===== src/rtl/screen_fade_sequencer.sv =====
// Full-screen sprite fade sequencer: latches the screen index, runs fade-in / hold / fade-out
// on frame boundaries and scales the palette RGB by the current brightness level.

module fade_scale (
  input  logic       clk,
  input  logic       rst,
  input  logic       blank,
  input  logic [4:0] level,
  input  logic [3:0] c_in,
  output logic [3:0] c_out
);
  logic [7:0] prod;

  // 15*16 = 240 fits in 8 bits, so level=16 gives an exact pass-through in [7:4]
  assign prod = {4'b0, c_in} * {3'b0, level};

  always_ff @(posedge clk or posedge rst)
    if (rst) c_out <= '0;
    else     c_out <= blank ? prod[7:4] : 4'h0;
endmodule

module screen_fade_sequencer #(
  parameter int FRAMES_PER_STEP = 2,
  parameter int HOLD_FRAMES     = 180,
  parameter int SCREEN_W        = 2
) (
  input  logic                vga_clk,
  input  logic                Reset,
  input  logic                frame_start,
  input  logic                start,
  input  logic [SCREEN_W-1:0] screen_req,
  input  logic                skip,
  input  logic                blank,
  input  logic [3:0]          red_in,
  input  logic [3:0]          green_in,
  input  logic [3:0]          blue_in,
  output logic [SCREEN_W-1:0] screen_sel,
  output logic [4:0]          level,
  output logic [3:0]          red,
  output logic [3:0]          green,
  output logic [3:0]          blue,
  output logic                busy,
  output logic                done
);
  localparam int NUM_CH = 3;
  localparam int CMAX   = (FRAMES_PER_STEP > HOLD_FRAMES) ? FRAMES_PER_STEP : HOLD_FRAMES;
  localparam int CW     = (CMAX < 2) ? 1 : $clog2(CMAX);
  localparam logic [CW-1:0] STEP_LAST = CW'(FRAMES_PER_STEP - 1);
  localparam logic [CW-1:0] HOLD_LAST = CW'((HOLD_FRAMES == 0) ? 0 : HOLD_FRAMES - 1);
  localparam logic [4:0]    LVL_MAX   = 5'd16;

  typedef enum logic [1:0] {IDLE, FADE_IN, HOLD, FADE_OUT} state_t;

  state_t                state, state_n;
  logic [4:0]            level_n;
  logic [CW-1:0]         fcnt, fcnt_n;
  logic [SCREEN_W-1:0]   sel_n;
  logic                  done_n;

  always_ff @(posedge vga_clk or posedge Reset)
    if (Reset) begin
      state      <= IDLE;
      level      <= '0;
      fcnt       <= '0;
      screen_sel <= '0;
      done       <= 1'b0;
    end else begin
      state      <= state_n;
      level      <= level_n;
      fcnt       <= fcnt_n;
      screen_sel <= sel_n;
      done       <= done_n;
    end

  // skip outranks frame_start; start is only honoured from IDLE
  always_comb begin
    state_n = state;
    level_n = level;
    fcnt_n  = fcnt;
    sel_n   = screen_sel;
    done_n  = 1'b0;
    case (state)
      IDLE: begin
        if (start) begin
          state_n = FADE_IN;
          sel_n   = screen_req;
          level_n = '0;
          fcnt_n  = '0;
        end
      end
      FADE_IN: begin
        if (skip) begin
          state_n = HOLD;
          level_n = LVL_MAX;
          fcnt_n  = '0;
        end else if (frame_start) begin
          if (fcnt == STEP_LAST) begin
            fcnt_n = '0;
            if (level >= LVL_MAX - 5'd1) begin
              level_n = LVL_MAX;
              state_n = HOLD;
            end else begin
              level_n = level + 5'd1;
            end
          end else begin
            fcnt_n = fcnt + 1'b1;
          end
        end
      end
      HOLD: begin
        level_n = LVL_MAX;
        if (skip) begin
          state_n = FADE_OUT;
          fcnt_n  = '0;
        end else if (frame_start && HOLD_FRAMES != 0) begin
          if (fcnt == HOLD_LAST) begin
            state_n = FADE_OUT;
            fcnt_n  = '0;
          end else begin
            fcnt_n = fcnt + 1'b1;
          end
        end
      end
      FADE_OUT: begin
        if (skip) begin
          state_n = IDLE;
          level_n = '0;
          fcnt_n  = '0;
          done_n  = 1'b1;
        end else if (frame_start) begin
          if (fcnt == STEP_LAST) begin
            fcnt_n = '0;
            if (level <= 5'd1) begin
              level_n = '0;
              state_n = IDLE;
              done_n  = 1'b1;
            end else begin
              level_n = level - 5'd1;
            end
          end else begin
            fcnt_n = fcnt + 1'b1;
          end
        end
      end
      default: begin
        state_n = IDLE;
        level_n = '0;
        fcnt_n  = '0;
      end
    endcase
  end

  assign busy = (state != IDLE);

  logic [NUM_CH-1:0][3:0] rgb_in, rgb_out;
  assign rgb_in = {red_in, green_in, blue_in};

  for (genvar g = 0; g < NUM_CH; g++) begin : g_ch
    fade_scale u_ch (
      .clk   (vga_clk),
      .rst   (Reset),
      .blank (blank),
      .level (level),
      .c_in  (rgb_in[g]),
      .c_out (rgb_out[g])
    );
  end

  assign red   = rgb_out[2];
  assign green = rgb_out[1];
  assign blue  = rgb_out[0];
endmodule


===== config.mk =====
export PLATFORM = asap7
export DESIGN_NAME = screen_fade_sequencer
export DESIGN_NICKNAME = d
export VERILOG_FILES = /design/src/rtl/screen_fade_sequencer.sv
export SDC_FILE = /design/constraint.sdc
export NUM_CORES = 1
export LEC_CHECK = 0
export BUFFER_PORTS_ARGS = -buffer_cell BUFx2_ASAP7_75t_R
export CAP_MARGIN = 20
export CORE_MARGIN = 1.5
export CORE_UTILIZATION = 35
export CORNER = TC
export DETAILED_ROUTE_END_ITERATION = 8
export PLACE_DENSITY_LB_ADDON = 0.12
export SLEW_MARGIN = 40
export SYNTH_ARGS = -nofsm -noshare
export SYNTH_HDL_FRONTEND = slang
export SYNTH_SLANG_ARGS = --single-unit

===== constraint.sdc =====
# times in ps, capacitances in fF
create_clock -name vga_clk -period 1510 [get_ports vga_clk]
set_input_delay 151 -clock vga_clk [delete_from_list [all_inputs] [get_ports vga_clk]]
set_output_delay 151 -clock vga_clk [all_outputs]
set_load 2 [all_outputs]

## Word level (Yosys, flattened, before mapping)

Index checks and enable logic that the tools add are counted.

- Bits in registers: 30
- Input port bits: 20
- Output and inout port bits: 21
- Word-level logic and storage cells: 77

- Add/subtract/negate cells: 3
- $mul: 3
- $lt $le $gt $ge: 2
- Equal/unequal tests: 15
- Multiplexer cells: 39
- Reduce and logical (&&, ||, !) cells: 7

Operators with widths:

| kind | count |
|---|---|
| $mux 8 | 7 |
| $mux 5 | 9 |
| $mul 4x5->8 | 3 |
| $mux 2 | 12 |
| $ne 3x3->1 const B | 8 |
| $pmux 8 s3 | 1 |
| $pmux 5 s4 | 1 |
| $mux 4 | 3 |
| $reduce_and 9->1 | 1 |
| $add 8x1->8 const B | 1 |
| $eq 8x1->1 const B | 1 |
| $eq 8x8->1 const B | 1 |
| $pmux 2 s4 | 1 |
| $add 5x1->5 const B | 1 |
| $ge 5x4->1 const B | 1 |
| $le 5x1->1 const B | 1 |
| $mux 1 | 5 |
| $reduce_and 5->1 | 1 |
| $sub 5x1->5 const B | 1 |
| $eq 2x2->1 const B | 2 |
| $ne 3x1->1 const B | 1 |
| $reduce_and 3->1 | 1 |
| $eq 2x1->1 const B | 1 |
| $logic_not 2->1 | 1 |
| 4 further kinds | 4 |

## Depth between registers and ports, before layout

Gate-level depths: netlist of run 1.

- Word-level depth: 6
- Depth in mapped cells: 14
- Mapped depth without buffers: 12

## By module

From an unflattened synthesis of run 1, not the netlist that was laid out.

- Cells, all modules: 413
- Area, all modules: 50.695 um2

Modules (own cells, without submodules):

| module | times used | cells each | area an instance (um2) | sequential area each (um2) |
|---|---|---|---|---|
| fade_scale at g_ch[0].u_ch ... | 2 | 93 | 10.673 | 1.516 |
| screen_fade_sequencer | 1 | 127 | 17.831 | 6.823 |
| fade_scale at g_ch[1].u_ch | 1 | 100 | 11.518 | 1.516 |

## Worst setup path after synthesis of run 1

Ideal clock, no wire load.

- Path kind: input to register
- Start: input port blue_in[2]
- End: register g_ch[0].u_ch.c_out[3]
- Arrival time: 580.1 ps
- Data required time: 1,491.3 ps
- Slack: 911.2 ps
- Stages on the path: 11
- Path buffers: 1
- Cell sequence: BUFx2 -> AND2x2 -> FAx1 -> INVx1 -> FAx1 -> FAx1 -> AO22x1 -> AO32x1 -> AO32x1 -> XOR2x2 -> AND2x2

- Cells in the longest elaborated chain, start to end: 2

RTL lines:

| what | RTL line | RTL |
|---|---|---|
| start, declared | 36 | `input logic [3:0] blue_in,` |
| $mul 4x5->8 | 15 | `assign prod = {4'b0, c_in} * {3'b0, level};` |
| $mux 4 | 19 | `else c_out <= blank ? prod[7:4] : 4'h0;` |
| end signal, assigned | 19 |  |
| end, declared | 10 | `output logic [3:0] c_out` |

No other way between the ends.
A chain may end at the register's enable or synchronous reset.

## Worst setup path after layout of run 1

- Start: register level[2]
- End: register g_ch[0].u_ch.c_out[3]

- Cells in the longest elaborated chain, start to end: 2

RTL lines:

| what | RTL line | RTL |
|---|---|---|
| start, declared | 38 | `output logic [4:0] level,` |
| start signal, assigned | 69 | `level <= level_n;` |
| $mul 4x5->8 | 15 |  |
| $mux 4 | 19 |  |

No other way between the ends.

==> results of run 1 <==
[synth_stat cells, types with 2 or more instances]
master	count
AOI22x1	3
OAI21x1	12
XOR2x2	12
BUFx6f	2
AND2x2	45
FAx1	12
BUFx2	13
AO22x1	4
NOR2x1	14
BUFx3	4
XNOR2x2	9
OA211x2	4
AND3x1	25
OR3x1	12
AO21x1	30
AND4x1	6
NAND2x1	28
AO33x2	2
AOI21x1	9
OA21x2	10
DFFASRHQNx1	30
MAJx2	10
AO221x1	2
AOI211x1	2
INVx1	54
OR2x2	11
AO32x1	12
OAI22x1	2
OR4x1	5
[flip-flops by register name, indices dropped and copies added (netlist names)]
signal	flops
g_ch.u_ch.c_out	12
fcnt	8
level	5
screen_sel	2
state	2
done	1
[power by group]
group | internal, µW | switching [µW]
clock | 11.2 | 9.34
combinational | 61.2 | 67.4
sequential | 30.4 | 11.2
total | 103 | 87.9
[stage by stage]
step	hold WS, ps	total power [µW]	cells	instance area [µm²]	util (%)
3_3_place_gp	77.15	170.9	534	52.60	39.77
5_1_grt	80.62	200.7	542	53.58	40.51
6_report	76.99	190.8	542	53.58	40.51
3_5_place_dp	77.00	171.4	534	52.60	39.77
4_1_cts	77.10	192.4	542	53.58	40.51
2_1_floorplan	72.81	158.0	429	49.00	-
[kinds of logic (layout without fill, tap and decap cells)]
logic type,Yosys count,in the layout
flip-flops,30,30
adder cells (fa/ha/maj),22,22
AO/OA/AOI/OAI,95,95
other,1,30
AND/OR/NAND/NOR,153,153
XOR/XNOR,23,23
buffers and inverters,76,105
[worst max-delay path, cell delays in order, from the launching register on]
cell,delay (ps)
DFFASRHQNx1,105
INVx1,86
AND2x2,49
FAx1,66
INVx1,20
FAx1,94
FAx1,61
AO22x1,39
AO32x1,29
AO32x1,31
XOR2x2,33
AND2x2,19
[cell usage in the layout (no fill, tap or decap), types with 3 or more instances in the layout]
master / netlist / final
INVx1: 54 / 54
XOR2x2: 12 / 12
OA211x2: 4 / 4
OR3x1: 12 / 12
AND3x1: 25 / 25
MAJx2: 10 / 10
AND2x2: 45 / 45
OR4x1: 5 / 5
TIEHIx1: 1 / 30
OR2x2: 11 / 11
AO22x1: 4 / 4
AO32x1: 12 / 12
BUFx4: 0 / 5
AND4x1: 6 / 6
NOR2x1: 14 / 14
XNOR2x2: 9 / 9
BUFx2: 13 / 40
AO21x1: 30 / 30
FAx1: 12 / 12
NAND2x1: 28 / 28
DFFASRHQNx1: 30 / 30
AOI22x1: 3 / 3
OA21x2: 10 / 10
OAI21x1: 12 / 12
AOI21x1: 9 / 9
[how the worst max path moves through the flow]
stage                                     from                         endpoint  slack (ps)  depth (start not counted)
after global placement    level[2]$_DFFE_PP0P_  g_ch[0].u_ch.c_out[3]$_DFF_PP0_         871                         11
after detailed placement  level[2]$_DFFE_PP0P_  g_ch[0].u_ch.c_out[3]$_DFF_PP0_         863                         11
after floorplan                     blue_in[2]  g_ch[0].u_ch.c_out[3]$_DFF_PP0_         911                         11
after global routing      level[2]$_DFFE_PP0P_  g_ch[0].u_ch.c_out[3]$_DFF_PP0_         820                         11
after CTS                 level[2]$_DFFE_PP0P_  g_ch[0].u_ch.c_out[3]$_DFF_PP0_         857                         11
final                     level[2]$_DFFE_PP0P_  g_ch[0].u_ch.c_out[3]$_DFF_PP0_         858                         11
[final cells by class]
cell class                 count  area share, %
inverter                      56          4.680
multi-input combinational    293          59.65
sequential                    30          21.22
tap                           84          4.571
tie                           30          2.449
clock buffer                   7          1.660
clock inverter                 1         0.1633
timing repair buffer          41          5.605
[metal layers]
metal,track usage (%),vias up
M7,0,-
M6,0,0
M5,2.114,0
M4,1.779,38
M3,10.78,131
M2,12.64,1995
M1,-,1405
==> summary.txt, run 1 <==
Worst hold path
  • Hold path endpoint: fcnt[4]$_DFFE_PP0P_
  • Hold path depth: 2
  • Worst Min Path Start: fcnt[4]$_DFFE_PP0P_
  • Worst Hold Class: reg2reg

Synthesis
  • Top cell type's share of synthesized area: 23.82%
  • Post-synth ARST share: 100.0%
  • Leading area contributor after synthesis: DFFASRHQNx1
  • Mapped Area: 47.74 µm²
  • Seq/Total Area, Yosys: 23.82%
  • Unique cell type count in the Yosys netlist: 45
  • Syn_area_per_cell: 0.1193 µm²
  • Complex-gate fraction of the synthesized area: 22.36%
  • Post-Syn Instances: 400
  • Syn. warnings: 1
  • Main combinational cell family by area after synthesis: simple AND/OR/NAND/NOR gates
  • Predominant post-synthesis flop cell: DFFASRHQNx1
  • Largest cells by area after synthesis: DFFASRHQNx1 24%, AND2x2 8.2%, AO21x1 5.5%
  • Post-synthesis xor/xnor area fraction: 7.789%
  • Post-synthesis adder-cell area fraction: 7.880%
  • Simple-gate share of the synthesized area: 28.92%
  • Yosys reg bits: 30

Timing
  • Setup tns final: 0 ps
  • Final setup margin: 857.7 ps
  • Min Tclk post-route: 652.3 ps
  • Period utilization: 43.20%
  • RSZ-0062 raised after global routing: false
  • Peak Freq: 1533 MHz
  • Clk_skew: 3.778 ps
  • Slew headroom: 45.57%
  • Worst slew pin tran: 174.2 ps
  • Final hold violations: 0
  • Slew Viols, Final: 0
  • Final setup violation count: 0

Clocking
  • Reg clk slew, reported paths: 23 ps
  • Hold Buf Count CTS: 0
  • CTS root buffer: BUFx4
  • CTS tree: built
  • CTS Buf Count: 5
  • Setup bufs post-CTS: 0
  • Clock sink total: 30
  • H-Tree Level Count: 2
  • Resized cells post-CTS: 0
  • Skew-Pair Late Insertion Delay: 57 ps
  • Max Root-Sink Buffers: 2

Route
  • DR WL M4: 63 µm
  • M3 Routed Length: 452 µm
  • ANT nets after route: 0
  • DR vias/cell: 6.585
  • Iter 0 DRT Violations: 126
  • Drt total wl: 964 µm
  • Max layer used: M5
  • First-pass DRT Iterations: 4
  • Residual DRC: 0
  • DR vias: 3,569
  • Wl on M2: 402 µm
  • WL/cell: 1.779 µm

Worst setup path
  • Worst path required time: 1549 ps
  • RR Startpoint: level[2]$_DFFE_PP0P_
  • Critical path fanouts, max: 19
  • CP Data Arrival Time: 692 ps
  • Worst R2R Setup Slack: 858 ps
  • Reg2reg end: g_ch[0].u_ch.c_out[3]$_DFF_PP0_
  • Worst Setup End Kind: flop
  • Startpoint Class: flop
  • Reg2reg path depth: 11
  • Critical path class: reg2reg

Outcome
  • Status: finished, final reports clean

Cells and area
  • Area delta synth->final: 12.25%
  • Antenna diode count: 0
  • FF+latch area: 11.37 µm²
  • Final #Nets: 489
  • Share of cells above drive strength 1: 34.93%
  • Filler cell count: 701
  • Multi-input gate area: 31.96 µm²

Floorplanning
  • Initial core utilization: 36.09%
  • Core Area: 132.3 µm²
  • Die ar.: 215.4 µm²
  • Die Y: 14.68 µm
  • Die Width: 14.68 µm
  • Num ports: 41
  • Rows: 42

Run
  • Max-cap viol count: 0

Global routing
  • Largest net degree at the start of global routing: 31
  • GRT Overall Usage: 5.597%
  • Total grt overflow: 0
  • First-pass GRT wire length: 1.579 mm
  • Vias in the first global route: 3,314

Place
  • Final HPWL DP: 728.6 µm
  • Port Buf Inserts: 40
  • GPL Wtd Cong: 0.5192
  • DP Worst Slack: 862.5 ps

Pwr
  • Max IR drop VDD: 1.105 mV
  • PD cells: 3561 nW/µm²
  • Leakage: 0.04323 µW
(Power assumes the default switching activity.)
==> run 2, diff against run 1 <==
Clock period 1510 ps to 670 ps, I/O delays scaled along.
==> run 2 against run 1 <==
Effect of this change:
- power increased by 130%
- fmax is 4.1% higher
- sequential power is 100% higher
- combinational power increased by 130%
- global-route usage shrank 0.062 points
- critical endpoint unchanged
- largest cell class unchanged
==> summary.txt, run 2 (same netlist as run 1, synthesis figures left out) <==
Outcome
  • Status: finished, final reports clean

Pwr
  • Internal power: 234.7 µW (+130%)
  • Clock power frac: 10.8% (about the same)
  • Leakage: 0.04389 µW (+1.5%)
  • NetSw: 197.7 µW (+120%)
  • PD cells: 8019 nW/µm² (+130%)
  • Total power draw: 432.5 µW (+130%)
  • Max IR drop VDD: 1.988 mV (+80%)
  • Power share of the sequential group: 19.7% (-2.1 points)
  • Sw frac: 45.72% (-0.36 points)
  • Combinational share of power: 69.5% (+2.1 points)

Clocking
  • Skew-Pair Late Insertion Delay: 58 ps (about the same)
  • H-Tree Level Count: 2 (unchanged)
  • CTS tree: built
  • Reg clk slew, reported paths: 23 ps (about the same)
  • CTS Buf Count: 5 (unchanged)
  • CTS root buffer: BUFx4
  • Hold Buf Count CTS: 0 (unchanged)
  • Resized cells post-CTS: 0 (unchanged)
  • Clock sink total: 30 (unchanged)
  • Max Root-Sink Buffers: 2 (unchanged)
  • Setup bufs post-CTS: 0 (unchanged)

Worst setup path
  • Critical path class: reg2reg
  • Worst Setup End Kind: flop
  • Startpoint Class: flop
  • Worst path required time: 709 ps (-840 ps)
  • CP Data Arrival Time: 666 ps (-26 ps)
  • Critical path fanouts, max: 14 (-5)
  • Worst R2R Setup Slack: 44 ps (-814 ps)

Floorplanning
  • Die Width: 14.68 µm (unchanged)
  • Core Area: 132.3 µm² (unchanged)
  • Rows: 42 (unchanged)
  • Initial core utilization: 36.09% (unchanged)
  • Die ar.: 215.4 µm² (unchanged)
  • Die Y: 14.68 µm (unchanged)
  • Num ports: 41 (unchanged)

Global routing
  • Total grt overflow: 0 (unchanged)
  • Vias in the first global route: 3,329 (+0.45%)
  • First-pass GRT wire length: 1.545 mm (-2.2%)
  • GRT Overall Usage: 5.535% (-0.062 points)
  • Largest net degree at the start of global routing: 31 (unchanged)

Route
  • Iter 0 DRT Violations: 84 (-33%)
  • ANT nets after route: 0 (unchanged)
  • Drt total wl: 945 µm (-2.0%)
  • WL/cell: 1.731 µm (-2.7%)
  • DR vias: 3,522 (-1.3%)
  • First-pass DRT Iterations: 4 (unchanged)
  • Residual DRC: 0 (unchanged)
  • DR vias/cell: 6.451 (-2.0%)

Cells and area
  • Antenna diode count: 0 (unchanged)
  • Number of flip-flops in the largest register: 12 (unchanged)
  • Fin util: 40.77% (+0.26 points)
  • Commonest non-fill, non-tap cell in the layout: INVx1
  • Final #Nets: 493 (+0.82%)
  • Regs by FF count: g_ch.u_ch.c_out (12), fcnt (8), level (5)
  • Most frequent cells in the layout: 54 x INVx1, 45 x AND2x2, 40 x BUFx2
  • Filler cell count: 717 (+2.3%)
  • Share of cells above drive strength 1: 35.50% (+0.56 points)
  • Area delta synth->final: 12.98%
  • Reg with most FFs: g_ch.u_ch.c_out
  • Fin cells: 546 (+0.74%)

Timing
  • Slew headroom: 53.81% (+8.2 points)
  • Worst slew pin tran: 147.8 ps (-26.38 ps)
  • Period utilization: 93.49% (+50 points)
  • RSZ-0062 raised after global routing: false
  • Slew Viols, Final: 0 (unchanged)
  • Clk_skew: 4.320 ps (+0.5412 ps)
  • Worst hold-check slack: 29.89 ps (-47.10 ps)
  • Setup tns final: 0 ps (unchanged)
  • Final hold violations: 0 (unchanged)
  • Final setup violation count: 0 (unchanged)
  • Min Tclk post-route: 626.4 ps (-25.94 ps)
  • Peak Freq: 1597 MHz (+4.1%)

Place
  • Port Buf Inserts: 40 (unchanged)
  • Final HPWL DP: 726.4 µm (-0.30%)
  • Dpl cells: 538 (+0.75%)
  • GPL Wtd Cong: 0.5307 (+2.2%)

Worst hold path
  • Worst Hold Class: in2reg

Run
  • Max-cap viol count: 0 (unchanged)
run 2: critical path, cell delays in order, from the launching register on:
cell and delay [ps]:
DFFASRHQNx1 97, INVx1 66, AND2x2 45, FAx1 67, INVx1 20, FAx1 95, FAx1 62, AO22x1 40
AO32x1 30, AO32x1 32, XOR2x2 33, AND2x2 19
run 2: area by class of cell:
cell class / instances / area [µm²] / area share [%]
multi-input combinational: 293 / 31.96 / 59.26
sequential: 30 / 11.37 / 21.09
timing repair buffer: 45 / 3.353 / 6.218
inverter: 56 / 2.508 / 4.650
tap: 84 / 2.449 / 4.542
tie: 30 / 1.312 / 2.433
clock buffer: 7 / 0.8894 / 1.649
clock inverter: 1 / 0.08748 / 0.1622
run 2: power by group through the flow:
| stage | Clock [µW] | Sequential, µW | Combinational [µW] |
|---|---|---|---|
| 2_1_floorplan | 0 | 82.1 | 274 |
| 3_3_place_gp | 0 | 86.6 | 302 |
| 3_5_place_dp | 0 | 86.7 | 303 |
| 4_1_cts | 48.1 | 85.3 | 304 |
| 5_1_grt | 50.3 | 86.6 | 318 |
| 6_report | 46.6 | 85.1 | 301 |
run 2: worst paths after layout:
kind	from	endpoint	cells after the start
max	level[1]$_DFFE_PP0P_	g_ch[0].u_ch.c_out[3]$_DFF_PP0_	11
min	screen_req[1]	screen_sel[1]$_DFFE_PP0P_	2
max reg2reg	level[1]$_DFFE_PP0P_	g_ch[0].u_ch.c_out[3]$_DFF_PP0_	11
min reg2reg	fcnt[4]$_DFFE_PP0P_	fcnt[4]$_DFFE_PP0P_	2
max in group asynchronous	Reset	g_ch[1].u_ch.c_out[0]$_DFF_PP0_	3
min in group asynchronous	Reset	level[4]$_DFFE_PP0P_	3
run 2: metal layers:
| layer | track usage (%) | wire length, µm | share of wire (%) |
|---|---|---|---|
| M6 | 0 | 0 | 0 |
| M5 | 2.326 | 49 | 5.2 |
| M3 | 10.39 | 441 | 47 |
| M7 | 0 | 0 | 0 |
| M2 | 12.60 | 398 | 42 |
| M4 | 1.760 | 56 | 5.9 |
run 2: stage by stage:
step,setup WS [ps],cell area [µm²]
after floorplan,101.6,49.00
after global placement,61.55,52.95
after detailed placement,46.91,52.95
after CTS,40.60,53.93
after global routing,20.21,53.93
final,43.65,53.93
==> run 3, diff against run 2 <==
Clock period 670 ps to 570 ps, I/O delays scaled along.
==> run 3 against run 2 <==
Effect of this change:
- fmax up 17%
- core utilization rose by 0.22 points
- cell area up 0.54%
- via count rose by 2.2%
- critical path depth up 1
- die area unchanged
- global-route usage is 0.23 points higher
- power up 18%
- critical path type unchanged
- critical endpoint is now g_ch[2].u_ch.c_out[3]$_DFF_PP0_
- largest power group unchanged
==> summary.txt, run 3 (same netlist as run 1, synthesis figures left out) <==
Route
  • DR vias/cell: 6.532 (+1.3%)
  • ANT nets after route: 0 (unchanged)
  • Iter 0 DRT Violations: 87 (+3.6%)
  • First-pass DRT Iterations: 4 (unchanged)
  • Residual DRC: 0 (unchanged)
  • WL/cell: 1.784 µm (+3.1%)
  • DR vias: 3,599 (+2.2%)
  • Drt total wl: 983 µm (+4.0%)

Worst setup path
  • Reg2reg path depth: 12 (+1)
  • Crit-path slowest cell: FAx1
  • RR Startpoint: level[2]$_DFFE_PP0P_
  • Worst Setup End Kind: flop
  • Reg2reg end: g_ch[2].u_ch.c_out[3]$_DFF_PP0_
  • Critical path fanouts, max: 12 (-2)
  • Worst path required time: 610 ps (-99 ps)
  • CP delay by family, top: adder cells
  • Startpoint Class: flop
  • Largest stage delay, worst path: 78 ps (-19 ps)
  • CP Data Arrival Time: 577 ps (-88 ps)
  • Critical Path, Cell by Cell: INVx1, NAND2x1, INVx1, FAx1, INVx1, FAx1, FAx1, OR2x2, AO32x1, AO32x1, XOR2x2, AND2x2
  • Worst R2R Setup Slack: 33 ps (-11 ps)
  • Critical path class: reg2reg
  • CP bufs+invs: 3 (+1)

Global routing
  • GRT Overall Usage: 5.767% (+0.23 points)
  • Total grt overflow: 0 (unchanged)
  • Vias in the first global route: 3,415 (+2.6%)
  • Largest net degree at the start of global routing: 31 (unchanged)
  • First-pass GRT wire length: 1.610 mm (+4.2%)

Place
  • GPL Wtd Cong: 0.5164 (-2.7%)
  • Final HPWL DP: 752.3 µm (+3.6%)
  • Port Buf Inserts: 40 (unchanged)

Cells and area
  • Fin util: 40.99% (+0.22 points)
  • Share of cells above drive strength 1: 36.19% (+0.69 points)
  • Reg with most FFs: g_ch.u_ch.c_out
  • Number of flip-flops in the largest register: 12 (unchanged)
  • Filler cell count: 746 (+4.0%)
  • Area delta synth->final: 13.59%
  • Commonest non-fill, non-tap cell in the layout: INVx1
  • Regs by FF count: g_ch.u_ch.c_out (12), fcnt (8), level (5)
  • Antenna diode count: 0 (unchanged)
  • Final #Nets: 498 (+1.0%)
  • Most frequent cells in the layout: 54 x INVx1, 45 x AND2x2, 40 x BUFx2

Worst hold path
  • Hold path endpoint: screen_sel[0]$_DFFE_PP0P_
  • Worst Min Path Start: screen_req[0]
  • Hold path depth: 2 (unchanged)
  • Worst Hold Class: in2reg

Timing
  • Setup tns final: 0 ps (unchanged)
  • Peak Freq: 1861 MHz (+17%)
  • Worst slew pin tran: 148.5 ps (+0.7263 ps)
  • Final hold violations: 0 (unchanged)
  • Period utilization: 94.25% (+0.76 points)
  • Min Tclk post-route: 537.2 ps (-89.13 ps)
  • Final setup violation count: 0 (unchanged)
  • Slew Viols, Final: 0 (unchanged)
  • RSZ-0062 raised after global routing: false
  • Clk_skew: 2.906 ps (-1.414 ps)
  • Slew headroom: 53.59% (-0.23 points)

Clocking
  • Hold Buf Count CTS: 0 (unchanged)
  • Resized cells post-CTS: 0 (unchanged)
  • Reg clk slew, reported paths: 22 ps (about the same)
  • CTS Buf Count: 5 (unchanged)
  • H-Tree Level Count: 2 (unchanged)
  • CTS root buffer: BUFx4
  • Max Root-Sink Buffers: 2 (unchanged)
  • Clock sink total: 30 (unchanged)
  • CTS tree: built
  • Skew-Pair Late Insertion Delay: 57 ps (about the same)

Run
  • Max-cap viol count: 0 (unchanged)

Floorplanning
  • Die ar.: 215.4 µm² (unchanged)
  • Die Y: 14.68 µm (unchanged)
  • Core Area: 132.3 µm² (unchanged)
  • Die Width: 14.68 µm (unchanged)
  • Rows: 42 (unchanged)
  • Initial core utilization: 36.09% (unchanged)
  • Num ports: 41 (unchanged)

Pwr
  • PD cells: 9449 nW/µm² (+18%)
  • Leakage: 0.04446 µW (+1.3%)
  • Max IR drop VDD: 2.278 mV (+15%)

Outcome
  • Status: finished, final reports clean
run 3: repair_timing:
action                                  4_1_cts  5_1_grt
endpoints found under the hold margin         0        0
endpoints found under the setup margin        0        1
setup buffers                                 0        1
run 3: metal layers:
metal	part of all wire, %	up-vias	wire, µm	global-route usage [%]
M1	-	1423	-	-
M2	41	1984	404	13.13
M3	47	153	460	10.95
M4	6.7	39	66	1.760
M5	5.2	0	51	2.345
M6	0	0	0	0
M7	0	-	0	0
run 3: power by group:
group          switching (µW)  internal [µW]
Clock                    25.4           23.1
Sequential               16.8           80.5
Combinational             194            172
run 3: layout make-up:
type	count	area, µm²	area share, %
inverter	56	2.508	4.625
sequential	30	11.37	20.97
clock buffer	6	0.6853	1.264
tie	30	1.312	2.420
clock inverter	2	0.1458	0.2689
multi-input combinational	293	31.96	58.94
tap	84	2.449	4.517
timing repair buffer	50	3.791	6.991
run 3: worst reg2reg max path: cells and delay by family, from the launching register on:
family / cells / stage delay, ps
XOR/XNOR: 1 / 33
adder cells (fa/ha/maj): 3 / 197
buffers and inverters: 3 / 77
AO/OA/AOI/OAI: 2 / 62
AND/OR/NAND/NOR: 3 / 91
flip-flops: 1 / 61
run 3: how the worst max path moves through the flow:
stage	cells past startpoint	slack, ps	endpoint	start
4_1_cts	11	8	g_ch[0].u_ch.c_out[3]$_DFF_PP0_	level[3]$_DFFE_PP0P_
2_1_floorplan	12	2	g_ch[0].u_ch.c_out[3]$_DFF_PP0_	level[2]$_DFFE_PP0P_
3_3_place_gp	11	24	g_ch[0].u_ch.c_out[3]$_DFF_PP0_	level[3]$_DFFE_PP0P_
6_report	12	33	g_ch[2].u_ch.c_out[3]$_DFF_PP0_	level[2]$_DFFE_PP0P_
3_5_place_dp	11	12	g_ch[0].u_ch.c_out[3]$_DFF_PP0_	level[3]$_DFFE_PP0P_
5_1_grt	12	7	g_ch[2].u_ch.c_out[3]$_DFF_PP0_	level[2]$_DFFE_PP0P_
run 3: stage by stage:
stage / cell area [µm²] / instances / worst slack [ps] / hold WS [ps] / power [µW]
2_1_floorplan: 49.00 / 429 / 1.631 / 58.63 / 418.5
3_3_place_gp: 53.30 / 542 / 24.06 / 77.00 / 462.6
3_5_place_dp: 53.30 / 542 / 11.69 / 76.02 / 464.5
4_1_cts: 54.14 / 550 / 7.667 / 19.37 / 513.9
5_1_grt: 54.22 / 551 / 6.878 / 17.54 / 537.5
6_report: 54.22 / 551 / 32.78 / 21.11 / 512.3
